### src/rtl/dac_feeder.sv
// -----------------------------------------------------------------------------
// dac_feeder
//   Buffers signed 16-bit DAC setpoints in a small FIFO and hands them one at a
//   time to a DAC writer through a start/idle handshake. Successive starts are
//   spaced at least MIN_PERIOD clock cycles apart.
//
// Ports
//   clk_i           system clock, rising edge
//   rst_ni          asynchronous active-low reset
//   clear_i         synchronous FIFO flush (does not touch a transfer in flight)
//   sample_i        signed setpoint to enqueue
//   sample_valid_i  sample_i is valid; transfer on valid && ready
//   sample_ready_o  FIFO can accept a sample this cycle
//   dac_data_o      setpoint presented to the DAC writer
//   dac_start_o     start request to the DAC writer
//   dac_idle_i      DAC writer is idle
//   update_done_o   one-cycle pulse when the writer finishes an update
//   level_o         current FIFO occupancy
// -----------------------------------------------------------------------------
module dac_feeder #(
   parameter int DEPTH      = 4,
   parameter int MIN_PERIOD = 64
) (
   input  logic                      clk_i,
   input  logic                      rst_ni,
   input  logic                      clear_i,
   input  logic signed [15:0]        sample_i,
   input  logic                      sample_valid_i,
   output logic                      sample_ready_o,
   output logic signed [15:0]        dac_data_o,
   output logic                      dac_start_o,
   input  logic                      dac_idle_i,
   output logic                      update_done_o,
   output logic [$clog2(DEPTH):0]    level_o
);

   localparam int PW = $clog2(DEPTH);
   localparam int LW = PW + 1;
   localparam int CW = $clog2(MIN_PERIOD) + 1;

   typedef enum logic [1:0] {
      S_IDLE,
      S_START,
      S_BUSY,
      S_HOLDOFF
   } state_t;

   state_t                 state_q, state_d;
   logic signed [15:0]     mem [DEPTH];
   logic [PW-1:0]          wr_ptr, rd_ptr;
   logic [LW-1:0]          level_q;
   logic [CW-1:0]          hold_cnt;
   logic                   push, pop;
   logic                   start_d, done_d;

   // Ready is gated by rst_ni so it is low throughout reset and rises as soon
   // as reset is released.
   assign sample_ready_o = rst_ni && (level_q < LW'(DEPTH)) && !clear_i;
   assign push           = sample_valid_i && sample_ready_o;
   assign level_o        = level_q;

   // ---------------------------------------------------------------- FSM
   always_comb begin
      // NOTE: every signal gets a default before the case so no path leaves it
      // unassigned; otherwise synthesis would infer a latch.
      state_d = state_q;
      start_d = dac_start_o;
      done_d  = 1'b0;
      pop     = 1'b0;
      case (state_q)
         S_IDLE: begin
            // A clear in the same cycle wins: no pop, no start.
            if ((level_q != '0) && dac_idle_i && (hold_cnt == '0) && !clear_i) begin
               pop     = 1'b1;
               start_d = 1'b1;
               state_d = S_START;
            end
         end
         S_START: begin
            // Waits for the writer to go busy, with no timeout.
            if (!dac_idle_i) begin
               start_d = 1'b0;
               state_d = S_BUSY;
            end
         end
         S_BUSY: begin
            if (dac_idle_i) begin
               done_d  = 1'b1;
               state_d = S_HOLDOFF;
            end
         end
         S_HOLDOFF: begin
            // Leave one cycle early so IDLE sees the counter reach zero on the
            // very edge the period expires; starts then land exactly
            // MIN_PERIOD cycles apart rather than MIN_PERIOD+1.
            if (hold_cnt <= CW'(1)) state_d = S_IDLE;
         end
         default: state_d = S_IDLE;
      endcase
   end

   always_ff @(posedge clk_i or negedge rst_ni) begin
      // NOTE: sequential state uses non-blocking assignments so every register
      // samples pre-edge values regardless of block ordering.
      if (!rst_ni) begin
         state_q       <= S_IDLE;
         dac_start_o   <= 1'b0;
         update_done_o <= 1'b0;
         dac_data_o    <= '0;
      end else begin
         state_q       <= state_d;
         dac_start_o   <= start_d;
         update_done_o <= done_d;
         // The only place the presented setpoint changes.
         if (pop) dac_data_o <= mem[rd_ptr];
      end
   end

   // ------------------------------------------------------ holdoff counter
   // Loaded on every start; counts down in any state and saturates at zero.
   always_ff @(posedge clk_i or negedge rst_ni) begin
      if (!rst_ni) begin
         hold_cnt <= '0;
      end else if (pop) begin
         hold_cnt <= CW'(MIN_PERIOD - 1);
      end else if (hold_cnt != '0) begin
         hold_cnt <= hold_cnt - CW'(1);
      end
   end

   // ---------------------------------------------------------------- FIFO
   always_ff @(posedge clk_i or negedge rst_ni) begin
      if (!rst_ni) begin
         wr_ptr  <= '0;
         rd_ptr  <= '0;
         level_q <= '0;
      end else if (clear_i) begin
         wr_ptr  <= '0;
         rd_ptr  <= '0;
         level_q <= '0;
      end else begin
         // Pointers are PW bits wide, so they wrap modulo DEPTH on their own.
         if (push) wr_ptr <= wr_ptr + PW'(1);
         if (pop)  rd_ptr <= rd_ptr + PW'(1);
         case ({push, pop})
            2'b10:   level_q <= level_q + LW'(1);
            2'b01:   level_q <= level_q - LW'(1);
            default: level_q <= level_q;
         endcase
      end
   end

   // NOTE: the storage array has no reset; entries are only read after being
   // written, and leaving it out lets the array map onto plain RAM/flops.
   always_ff @(posedge clk_i) begin
      if (push) mem[wr_ptr] <= sample_i;
   end

endmodule

### config.mk
export PLATFORM = asap7
export DESIGN_NAME = dac_feeder
export DESIGN_NICKNAME = d
export VERILOG_FILES = /design/src/rtl/dac_feeder.sv
export SDC_FILE = /design/constraint.sdc
export NUM_CORES = 1
export LEC_CHECK = 0
export BUFFER_PORTS_ARGS = -buffer_cell BUFx4_ASAP7_75t_R
export CORE_ASPECT_RATIO = 1.25
export CORE_MARGIN = 3
export CORE_UTILIZATION = 54
export CORNER = BC
export DETAILED_ROUTE_END_ITERATION = 12
export PLACE_DENSITY = 0.78
export SYNTH_ARGS = -nofsm -noshare
export SYNTH_HDL_FRONTEND = slang
export SYNTH_SLANG_ARGS = --single-unit
### constraint.sdc
# times in ps, capacitances in fF
create_clock -name clk_i -period 200 [get_ports clk_i]
set_input_delay 20 -clock clk_i [delete_from_list [all_inputs] [get_ports clk_i]]
set_output_delay 20 -clock clk_i [all_outputs]
set_load 2 [all_outputs]
==> results.py, run 1 <==
metrics = {
    "yosys": {
        "async_reset_ff_share_pct": 34.69,
        "synthesis.area_sq_um": 66.28,
        "ys_seq_elements": 98,
        "synth_area_leaders": "DFFHQNx1 (28%), DFFASRHQNx1 (19%), AO21x1 (7.0%), NAND2x1 (7.0%), OA211x2 (5.8%)",
        "synth.distinct_cells": 36,
        "yosys.area.top_type": "DFFHQNx1",
        "yosys_most_used_dff": "DFFHQNx1",
        "netlist.area_leader.share_pct": 28.16,
        "syn_area_per_cell_sq_um": 0.1384,
        "yosysMostFrequentCell": "DFFHQNx1",
        "synthTopCellsByCount": "DFFHQNx1 (64), INVx1 (60), AO21x1 (53), NAND2x1 (53), NOR2x1 (35)",
        "syn_inst": 479,
        "yosysSeqAreaShare_pct": 47.60,
        "yosysWarnings": 1,
    },
    "drt": {
        "m4_wirelength_um": 97,
        "routedLengthm2_um": 441,
        "routedWlPerCell_um": 1.685,
        "viasPerCell": 6.266,
        "ant_nets": 0,
        "drc": 0,
        "m3_length_um": 573,
        "finalWirelength_mm": 1.159,
        "vias": 4311,
        "drt_pass1_iterations": 2,
        "detailedRoute.firstIterationViolations": 97,
    },
    "grt": {
        "overflow": 0,
        "grt_max_degree": 37,
        "grt_pass1_wl_mm": 1.927,
        "gr-usage-all-layers_pct": 4.927,
        "grt_pass1_vias": 4062,
    },
    "setup_path": {
        "worst_path_dominant_cell_family": "simple AND/OR/NAND/NOR gates",
        "path_class": "flip-flop to flip-flop",
        "path_depth": 7,
        "cp_max_fo": 4,
        "required_ps": 238,
        "max_stage_delay_ps": 44,
        "r2r_cells": 7,
        "cpMaxStageDelayCell": "DFFASRHQNx1",
        "arrival_ps": 236,
        "crit_chain": "BUFx6f -> NAND3x2 -> AND5x2 -> AND3x4 -> FAx1 -> NOR2x1 -> AO221x2",
        "start_kind": "flip-flop",
        "crit_buf_inv": 1,
        "cp-end-kind": "flip-flop",
    },
    "placement": {
        "gp_congestion": 0.5331,
        "numPortBuffers": 42,
        "dp_hpwl_um": 837.4,
    },
    "status": {
        "outcome": "finished with violations",
        "violations": "negative hold slack",
    },
    "floorplanning": {
        "die_y_um": 18.39,
        "die_width_um": 15.91,
        "boundaryPins": 43,
        "core-area_sq_um": 117.4,
        "initial_utilization_pct": 56.46,
        "die_area_sq_um": 292.5,
        "rows": 44,
    },
    "layout": {
        "diodes": 0,
        "fin_util_pct": 66.96,
        "fin_nets": 617,
        "drive_above_1_share_pct": 37.83,
        "area_growth_pct": 18.61,
    },
    "cts": {
        "cts-htree-levels": 3,
        "cts_tree": "done",
        "clockBufferDepth": 2,
        "clockRootBuffer": "BUFx4",
        "clock-sinks": 98,
        "clkTransAtPathRegs_ps": 21,
        "clk_latency_ps": 50,
        "cts_made_buffers": 9,
    },
    "timing": {
        "final-hold-violation-count": 2,
        "setup_viol": 0,
        "fmax_ghz": 5.037,
        "rsz0062_at_grt": "true",
        "worst_slew_pin_slew_ps": 88.19,
        "slew_violations": 0,
        "skew_ps": 4.597,
        "hold_ws_ps": -0.1696,
        "min_period_over_period_pct": 99.26,
        "fin_crit_ps": 198.5,
        "relSlewSlack_pct": 72.44,
    },
    "power": {
        "leakage_nw": 50.82,
        "irDropWorstVdd_uv": 9825,
        "p_per_area_nw_per_um2": 26150,
        "total_power_mw": 2.056,
    },
    "run": {
        "maxCapViolCount": 0,
    },
    "worst_hold_path": {
        "hp-class": "primary input to asynchronous set/reset pin",
    },
}
[per-layer routing]
layer / global-route usage [%] / vias to the layer above / share of wire, %
M1: - / 1757 / -
M2: 10.63 / 2347 / 38
M3: 9.726 / 170 / 49
M4: 1.819 / 37 / 8.4
M5: 1.755 / 0 / 4.0
M6: 0 / 0 / 0
M7: 0 / - / 0
[report_power, final]
part | internal (mW) | switching (mW)
sequential | 0.918 | 0.103
clock | 0.197 | 0.245
combinational | 0.356 | 0.238
[registers in the layout (all words and copies together), names as in the netlist]
name and count:
mem 64, dac_data_o 16, hold_cnt 7, level_o 3, rd_ptr 2, state_q 2, wr_ptr 2, dac_start_o 1
update_done_o 1
[what timing repair did]
item,CTS,global route
hold buffers,19,9
setup endpoints to repair,2,2
hold endpoints to repair,104,15
pin swaps,3,1
setup buffers,1,0
resized for setup,1,0
[kinds of logic (layout without fill, tap and decap cells)]
| family | after synthesis | count (layout) | share of synthesized area [%] |
|---|---|---|---|
| buffers and inverters | 89 | 177 | 8.425 |
| adder cells (fa/ha/maj) | 1 | 1 | 0.3080 |
| AND/OR/NAND/NOR | 140 | 140 | 19.75 |
| other | 1 | 34 | 0.06599 |
| AO/OA/AOI/OAI | 143 | 143 | 22.15 |
| flip-flops | 98 | 98 | 47.60 |
| XOR/XNOR | 7 | 7 | 1.694 |
[metrics by stage]
step / std cells / setup TNS, ps / area (sq um) / setup slack, ps / hold slack [ps]
after global placement: 643 / -1.471 / 74.69 / -1.471 / 39.33
final: 688 / 0 / 78.62 / 1.475 / -0.1696
after CTS: 679 / 0 / 77.96 / 0.7520 / 0.3823
after global routing: 688 / -3.025 / 78.62 / -3.025 / 0.004663
after detailed placement: 643 / -1.774 / 74.69 / -1.774 / 39.52
after floorplan: 512 / -28.96 / 67.84 / -17.46 / 3.097
[final timing paths]
kind | slack, ps | end | start
max | 1 | level_o[1] | level_o[2]
min | -0.2 | level_o[0] | rst_ni
max reg2reg | 1 | level_o[1] | level_o[2]
min reg2reg | 39 | dac_data_o[9] | dac_data_o[9]
max in group asynchronous | 179 | hold_cnt[0] | rst_ni
min in group clk_i | 2 | mem[1][5] | sample_i[5]
[worst register-to-register path: stages (launching register included)]
cell,delay [ps]
DFFASRHQNx1,44
BUFx6f,18
NAND3x2,10
AND5x2,27
AND3x4,22
FAx1,34
NOR2x1,11
AO221x2,21
[layout by cell type, fill, tap and decap left out, types with 2 or more instances in the layout]
cell type,instances
INVx1,60
AND3x1,10
AOI21x1,19
AND3x4,2
OA211x2,33
OAI21x1,3
OR3x2,2
AND4x2,2
NAND2x1,53
BUFx4,51
BUFx12,2
OA21x2,34
BUFx3,23
BUFx6f,6
DFFHQNx1,64
NOR2x1,35
INVx3,4
TIEHIx1,34
AND2x4,2
DFFASRHQNx1,34
XNOR2x2,6
OR3x1,4
AND2x2,23
AO21x1,53
BUFx2,28
[final cells by class]
| type | count | area (sq um) |
|---|---|---|
| Fill cell | 630 | 38.78 |
| Tie cell | 34 | 1.487 |
| Clock buffer | 12 | 1.502 |
| Inverter | 62 | 2.785 |
| Sequential cell | 98 | 31.55 |
| Multi-Input combinational cell | 291 | 29.23 |
| Clock inverter | 4 | 0.2770 |
| Timing Repair Buffer | 99 | 9.215 |
| Tap cell | 88 | 2.566 |
Power figures use the tool's default switching activity.
==> run 2: changes to the inputs <==
CTS_CLUSTER_SIZE = 28   (was not set)
RECOVER_POWER = 50   (was not set)
TNS_END_PERCENT = 100   (was not set)
==> run 2 against run 1 <==
The run now ends clean. Power decreased by 0.16%. Final cell count unchanged. Combinational power decreased by 0.7%. Critical path type unchanged.
==> results.py, run 2 (same netlist as run 1, synthesis figures left out) <==
metrics = {
    "drt": {
        "drt_pass1_iterations": 2,
        "vias": 4306,
        "drc": 0,
        "m3_length_um": 573,
        "finalWirelength_mm": 1.158,
        "routed.top_layer": "M5",
        "routedLengthm2_um": 441,
        "viasPerCell": 6.259,
        "ant_nets": 0,
        "m4_wirelength_um": 96,
        "routedWlPerCell_um": 1.683,
        "detailedRoute.firstIterationViolations": 94,
    },
    "power": {
        "leakage_nw": 50.68,
        "p_per_area_nw_per_um2": 26140,
        "total_power_mw": 2.053,
        "irDropWorstVdd_uv": 9804,
    },
    "layout": {
        "fin_util_pct": 66.88,
        "largest-register": "mem",
        "multi_input_area_sq_um": 29.23,
        "area_growth_pct": 18.46,
        "drive_above_1_share_pct": 37.83,
        "final_common_cell": "DFFHQNx1",
        "diodes": 0,
        "fin_nets": 617,
        "top_regs": "mem x64, dac_data_o x16, hold_cnt x7",
        "largest_reg_flops": 64,
        "regArea_sq_um": 31.55,
        "final_cell_mix": "DFFHQNx1 (64), INVx1 (60), NAND2x1 (53), AO21x1 (53), BUFx4 (51)",
        "fill_cells": 634,
    },
    "cts": {
        "clk_latency_ps": 50,
        "clkTransAtPathRegs_ps": 21,
        "clock-sinks": 98,
        "cts_tree": "done",
        "clockBufferDepth": 2,
        "cts-htree-levels": 3,
        "clockRootBuffer": "BUFx4",
        "cts_made_buffers": 9,
    },
    "grt": {
        "grt_pass1_wl_mm": 1.927,
        "gr-usage-all-layers_pct": 4.927,
        "grt_pass1_vias": 4062,
        "grt_max_degree": 37,
        "overflow": 0,
    },
    "timing": {
        "relSlewSlack_pct": 62.02,
        "fin_crit_ps": 198.4,
        "fmax_ghz": 5.040,
        "worst_slew_pin_slew_ps": 121.5,
        "skew_ps": 4.597,
        "final-hold-violation-count": 0,
        "rsz0062_at_grt": "true",
        "slew_violations": 0,
        "setup_viol": 0,
        "min_period_over_period_pct": 99.21,
    },
    "floorplanning": {
        "die_y_um": 18.39,
        "die_width_um": 15.91,
        "rows": 44,
        "core-area_sq_um": 117.4,
        "die_area_sq_um": 292.5,
        "initial_utilization_pct": 56.46,
        "boundaryPins": 43,
    },
    "worst_hold_path": {
        "hp-class": "primary input to flip-flop",
        "hold_path_depth": 3,
        "hp-start": "sample_i[5]",
    },
    "setup_path": {
        "worstSetupStartpoint": "level_o[2]",
        "arrival_ps": 236,
        "r2r_cells": 7,
        "path_class": "flip-flop to flip-flop",
        "start_kind": "flip-flop",
        "max_stage_delay_ps": 44,
        "crit_chain": "BUFx6f -> NAND3x2 -> AND5x2 -> AND3x4 -> FAx1 -> NOR2x1 -> AO221x2",
        "path_depth": 7,
        "cpMaxStageDelayCell": "DFFASRHQNx1",
        "cp-end-kind": "flip-flop",
        "crit_buf_inv": 1,
        "cp_max_fo": 4,
        "r2r-start": "level_o[2]",
        "worst_path_dominant_cell_family": "simple AND/OR/NAND/NOR gates",
        "required_ps": 238,
        "timing.reg2reg.setup_slack_ps": 2,
    },
    "placement": {
        "dp_hpwl_um": 837.4,
        "numPortBuffers": 42,
        "gp_congestion": 0.5331,
    },
    "run": {
        "maxCapViolCount": 0,
    },
    "status": {
        "outcome": "complete, no violations",
    },
}
-- run 2: changes by cell type in the layout (fill, tap and decap cells not counted) --
cell    previous run  this run
BUFx6f             6         5
BUFx3             23        21
BUFx2             28        31
-- run 2: path summary, 6_finish.rpt --
| check | endpoint |
|---|---|
| setup / recovery | level_o[1] |
| hold / removal | mem[1][5] |
| setup reg to reg | level_o[1] |
| hold reg to reg | dac_data_o[9] |
| max in group asynchronous | hold_cnt[0] |
| min in group asynchronous | level_o[0] |
-- run 2: tightest hold or removal path, stage by stage --
cell and delay (ps):
BUFx2 10, BUFx4 18, AO21x1 15
-- run 2: area by class of cell --
class	instances	area share, %
Clock buffer	12	1.913
Clock inverter	4	0.3528
Inverter	62	3.547
Multi-Input combinational cell	291	37.23
Sequential cell	98	40.19
Tap cell	88	3.268
Tie cell	34	1.894
Timing Repair Buffer	99	11.61
-- run 2: stage by stage --
step	worst slack [ps]	hold slack (ps)	instance area, sq um	TNS (ps)	std cells
floorplan	-17.46	3.097	67.84	-28.96	512
global placement	-1.471	39.33	74.69	-1.471	643
detailed placement	-1.774	39.52	74.69	-1.774	643
CTS	0.7520	0.3823	77.96	0	679
global route	-3.025	0.004663	78.51	-3.025	688
finish	1.572	1.723	78.51	0	688
-- run 2: timing repair --
action,4_1_cts,5_1_grt
endpoints found under the setup margin,2,2
hold buffers,19,9
resized for setup,1,0
hold endpoints to repair,104,15
pin swaps,3,1
setup buffers,1,0
-- run 2: per-layer routing --
layer,GRT usage (%),vias to the layer above
M1,-,1757
M2,10.63,2348
M3,9.726,164
M4,1.819,37
M5,1.755,0
M6,0,0
M7,0,-
-- run 2: report_power, final --
part / internal (mW) / switching (mW) / total, mW
logic: 0.352 / 0.238 / 0.590
clock network: 0.197 / 0.245 / 0.441
registers: 0.918 / 0.102 / 1.02
==> run 3: changes to the inputs <==
CELL_PAD_IN_SITES_DETAIL_PLACEMENT = 1   (was not set)
CELL_PAD_IN_SITES_GLOBAL_PLACEMENT = 2   (was not set)
CORE_UTILIZATION = 36   (was 54)
PLACE_DENSITY = not set   (was 0.78)
PLACE_DENSITY_LB_ADDON = 0.1   (was not set)
==> run 3 against run 2 <==
The run now ends with negative setup slack unresolved. Sequential share of layout area down 1.2 points. Die area up 31%. Wire length is 20% higher. Via count rose by 1.2%. Maximum frequency shrank 1.8%. Combinational power increased by 3%. Power is 0.83% higher. Critical path depth unchanged. Hold slack improved by 1.1 ps. Setup slack worse by 3.6 ps. Largest power group unchanged.
==> results.py, run 3 (same netlist as run 1, synthesis figures left out) <==
metrics = {
    "status": {
        "outcome": "finished with violations",
        "violations": "negative setup slack",
    },
    "grt": {
        "overflow": 0,
        "grt_pass1_wl_mm": 2.184,
        "grt_max_degree": 35,
        "grt_pass1_vias": 4244,
        "gr-usage-all-layers_pct": 4.427,
    },
    "placement": {
        "gp_congestion": 0.5124,
        "numPortBuffers": 42,
        "dp_hpwl_um": 964.3,
        "dp.cells": 668,
    },
    "setup_path": {
        "cp_max_fo": 3,
        "start_kind": "flip-flop",
        "required_ps": 236,
        "path_class": "flip-flop to flip-flop",
        "cp-end-kind": "flip-flop",
        "arrival_ps": 238,
    },
    "drt": {
        "m4_wirelength_um": 65,
        "drt_pass1_iterations": 4,
        "detailedRoute.firstIterationViolations": 78,
        "ant_nets": 0,
        "viasPerCell": 6.003,
        "drc": 0,
        "finalWirelength_mm": 1.392,
        "routedWlPerCell_um": 1.917,
        "routedLengthm2_um": 612,
        "m3_length_um": 663,
        "vias": 4358,
    },
    "floorplanning": {
        "core-area_sq_um": 179.6,
        "initial_utilization_pct": 36.90,
        "boundaryPins": 43,
        "die_y_um": 21.17,
        "rows": 55,
        "die_width_um": 18.14,
        "die_area_sq_um": 383.9,
    },
    "layout": {
        "fin_nets": 633,
        "fin_util_pct": 45.11,
        "largest_reg_flops": 64,
        "fin_cells": 726,
        "regArea_sq_um": 31.55,
        "diodes": 0,
        "drive_above_1_share_pct": 39.45,
        "top_regs": "mem x64, dac_data_o x16, hold_cnt x7",
        "area_growth_pct": 22.24,
        "largest-register": "mem",
        "fill_cells": 1190,
        "multi_input_area_sq_um": 29.57,
        "final_common_cell": "DFFHQNx1",
        "final_cell_mix": "DFFHQNx1 (64), INVx1 (60), NAND2x1 (53), AO21x1 (53), BUFx4 (51)",
    },
    "timing": {
        "fin_crit_ps": 202.0,
        "slew_violations": 0,
        "final-hold-violation-count": 0,
        "fmax_ghz": 4.949,
        "skew_ps": 3.867,
        "setup_viol": 1,
        "worst_slew_pin_slew_ps": 87.08,
        "rsz0062_at_grt": "true",
        "fin_ws_ps": -2.043,
        "min_period_over_period_pct": 101.0,
        "relSlewSlack_pct": 72.79,
    },
    "run": {
        "maxCapViolCount": 0,
    },
    "cts": {
        "cts-htree-levels": 3,
        "clk_latency_ps": 51,
        "clockRootBuffer": "BUFx4",
        "clockBufferDepth": 2,
        "clkTransAtPathRegs_ps": 21,
        "cts_made_buffers": 9,
        "clock-sinks": 98,
        "cts_tree": "done",
    },
    "power": {
        "p_per_area_nw_per_um2": 25540,
        "irDropWorstVdd_uv": 5488,
        "leakage_nw": 52.09,
    },
    "worst_hold_path": {
        "hp-class": "primary input to flip-flop",
    },
}
==> run 3: metal layers <==
metal	share of wire [%]	vias to the layer above	global-route usage (%)
M1	-	1791	-
M2	44	2430	10.02
M3	48	99	8.657
M4	4.7	38	1.161
M5	3.6	0	1.702
M6	0	0	0
M7	0	-	0
==> run 3: area by class of cell <==
type / instances / area share [%]
clock buffer: 11 / 1.638
clock inverter: 5 / 0.7738
inverter: 62 / 3.437
multi-input combinational: 292 / 36.49
sequential: 98 / 38.94
tap: 110 / 3.959
tie: 34 / 1.836
timing repair buffer: 114 / 12.92
==> run 3: power by group <==
part | switching, mW | internal (mW)
clock network | 0.263 | 0.180
logic | 0.243 | 0.363
registers | 0.102 | 0.918
==> run 3: worst paths after layout <==
path | depth (start not counted) | slack [ps] | startpoint | end
max | 7 | -2 | level_o[2] | level_o[1]
min | 3 | 3 | sample_i[2] | mem[1][2]
max reg2reg | 7 | -2 | level_o[2] | level_o[1]
min reg2reg | 1 | 39 | dac_data_o[1] | dac_data_o[1]
max in group asynchronous | 3 | 168 | rst_ni | dac_data_o[4]
min in group asynchronous | 3 | 12 | rst_ni | wr_ptr[0]
==> run 3: repair_timing <==
| action | 4_1_cts | 5_1_grt |
|---|---|---|
| cloned | 0 | 1 |
| endpoints found under the setup margin | 19 | 29 |
| setup buffers | 2 | 0 |
| hold endpoints to repair | 104 | 0 |
| pin swaps | 6 | 2 |
| resized for setup | 1 | 4 |
| hold buffers | 39 | 0 |
==> run 3: through the flow <==
stage	hold slack [ps]	TNS [ps]	instance area, sq um	power, mW	setup slack [ps]
4_1_cts	0.1861	-1.954	80.70	2.088	-1.954
2_1_floorplan	3.097	-28.96	67.84	1.493	-17.46
3_3_place_gp	39.25	-18.57	75.66	1.633	-9.920
5_1_grt	0.4127	-10.58	81.02	2.142	-6.629
3_5_place_dp	39.70	-31.49	75.66	1.640	-10.87
6_report	2.835	-2.043	81.02	2.070	-2.043
==> run 3: critical path, stage by stage (launching register included) <==
cell         delay, ps
DFFASRHQNx1         45
BUFx6f              18
NAND3x2             12
AND5x2              27
AND3x4              21
FAx1                34
NOR2x1              10
AO221x2             20
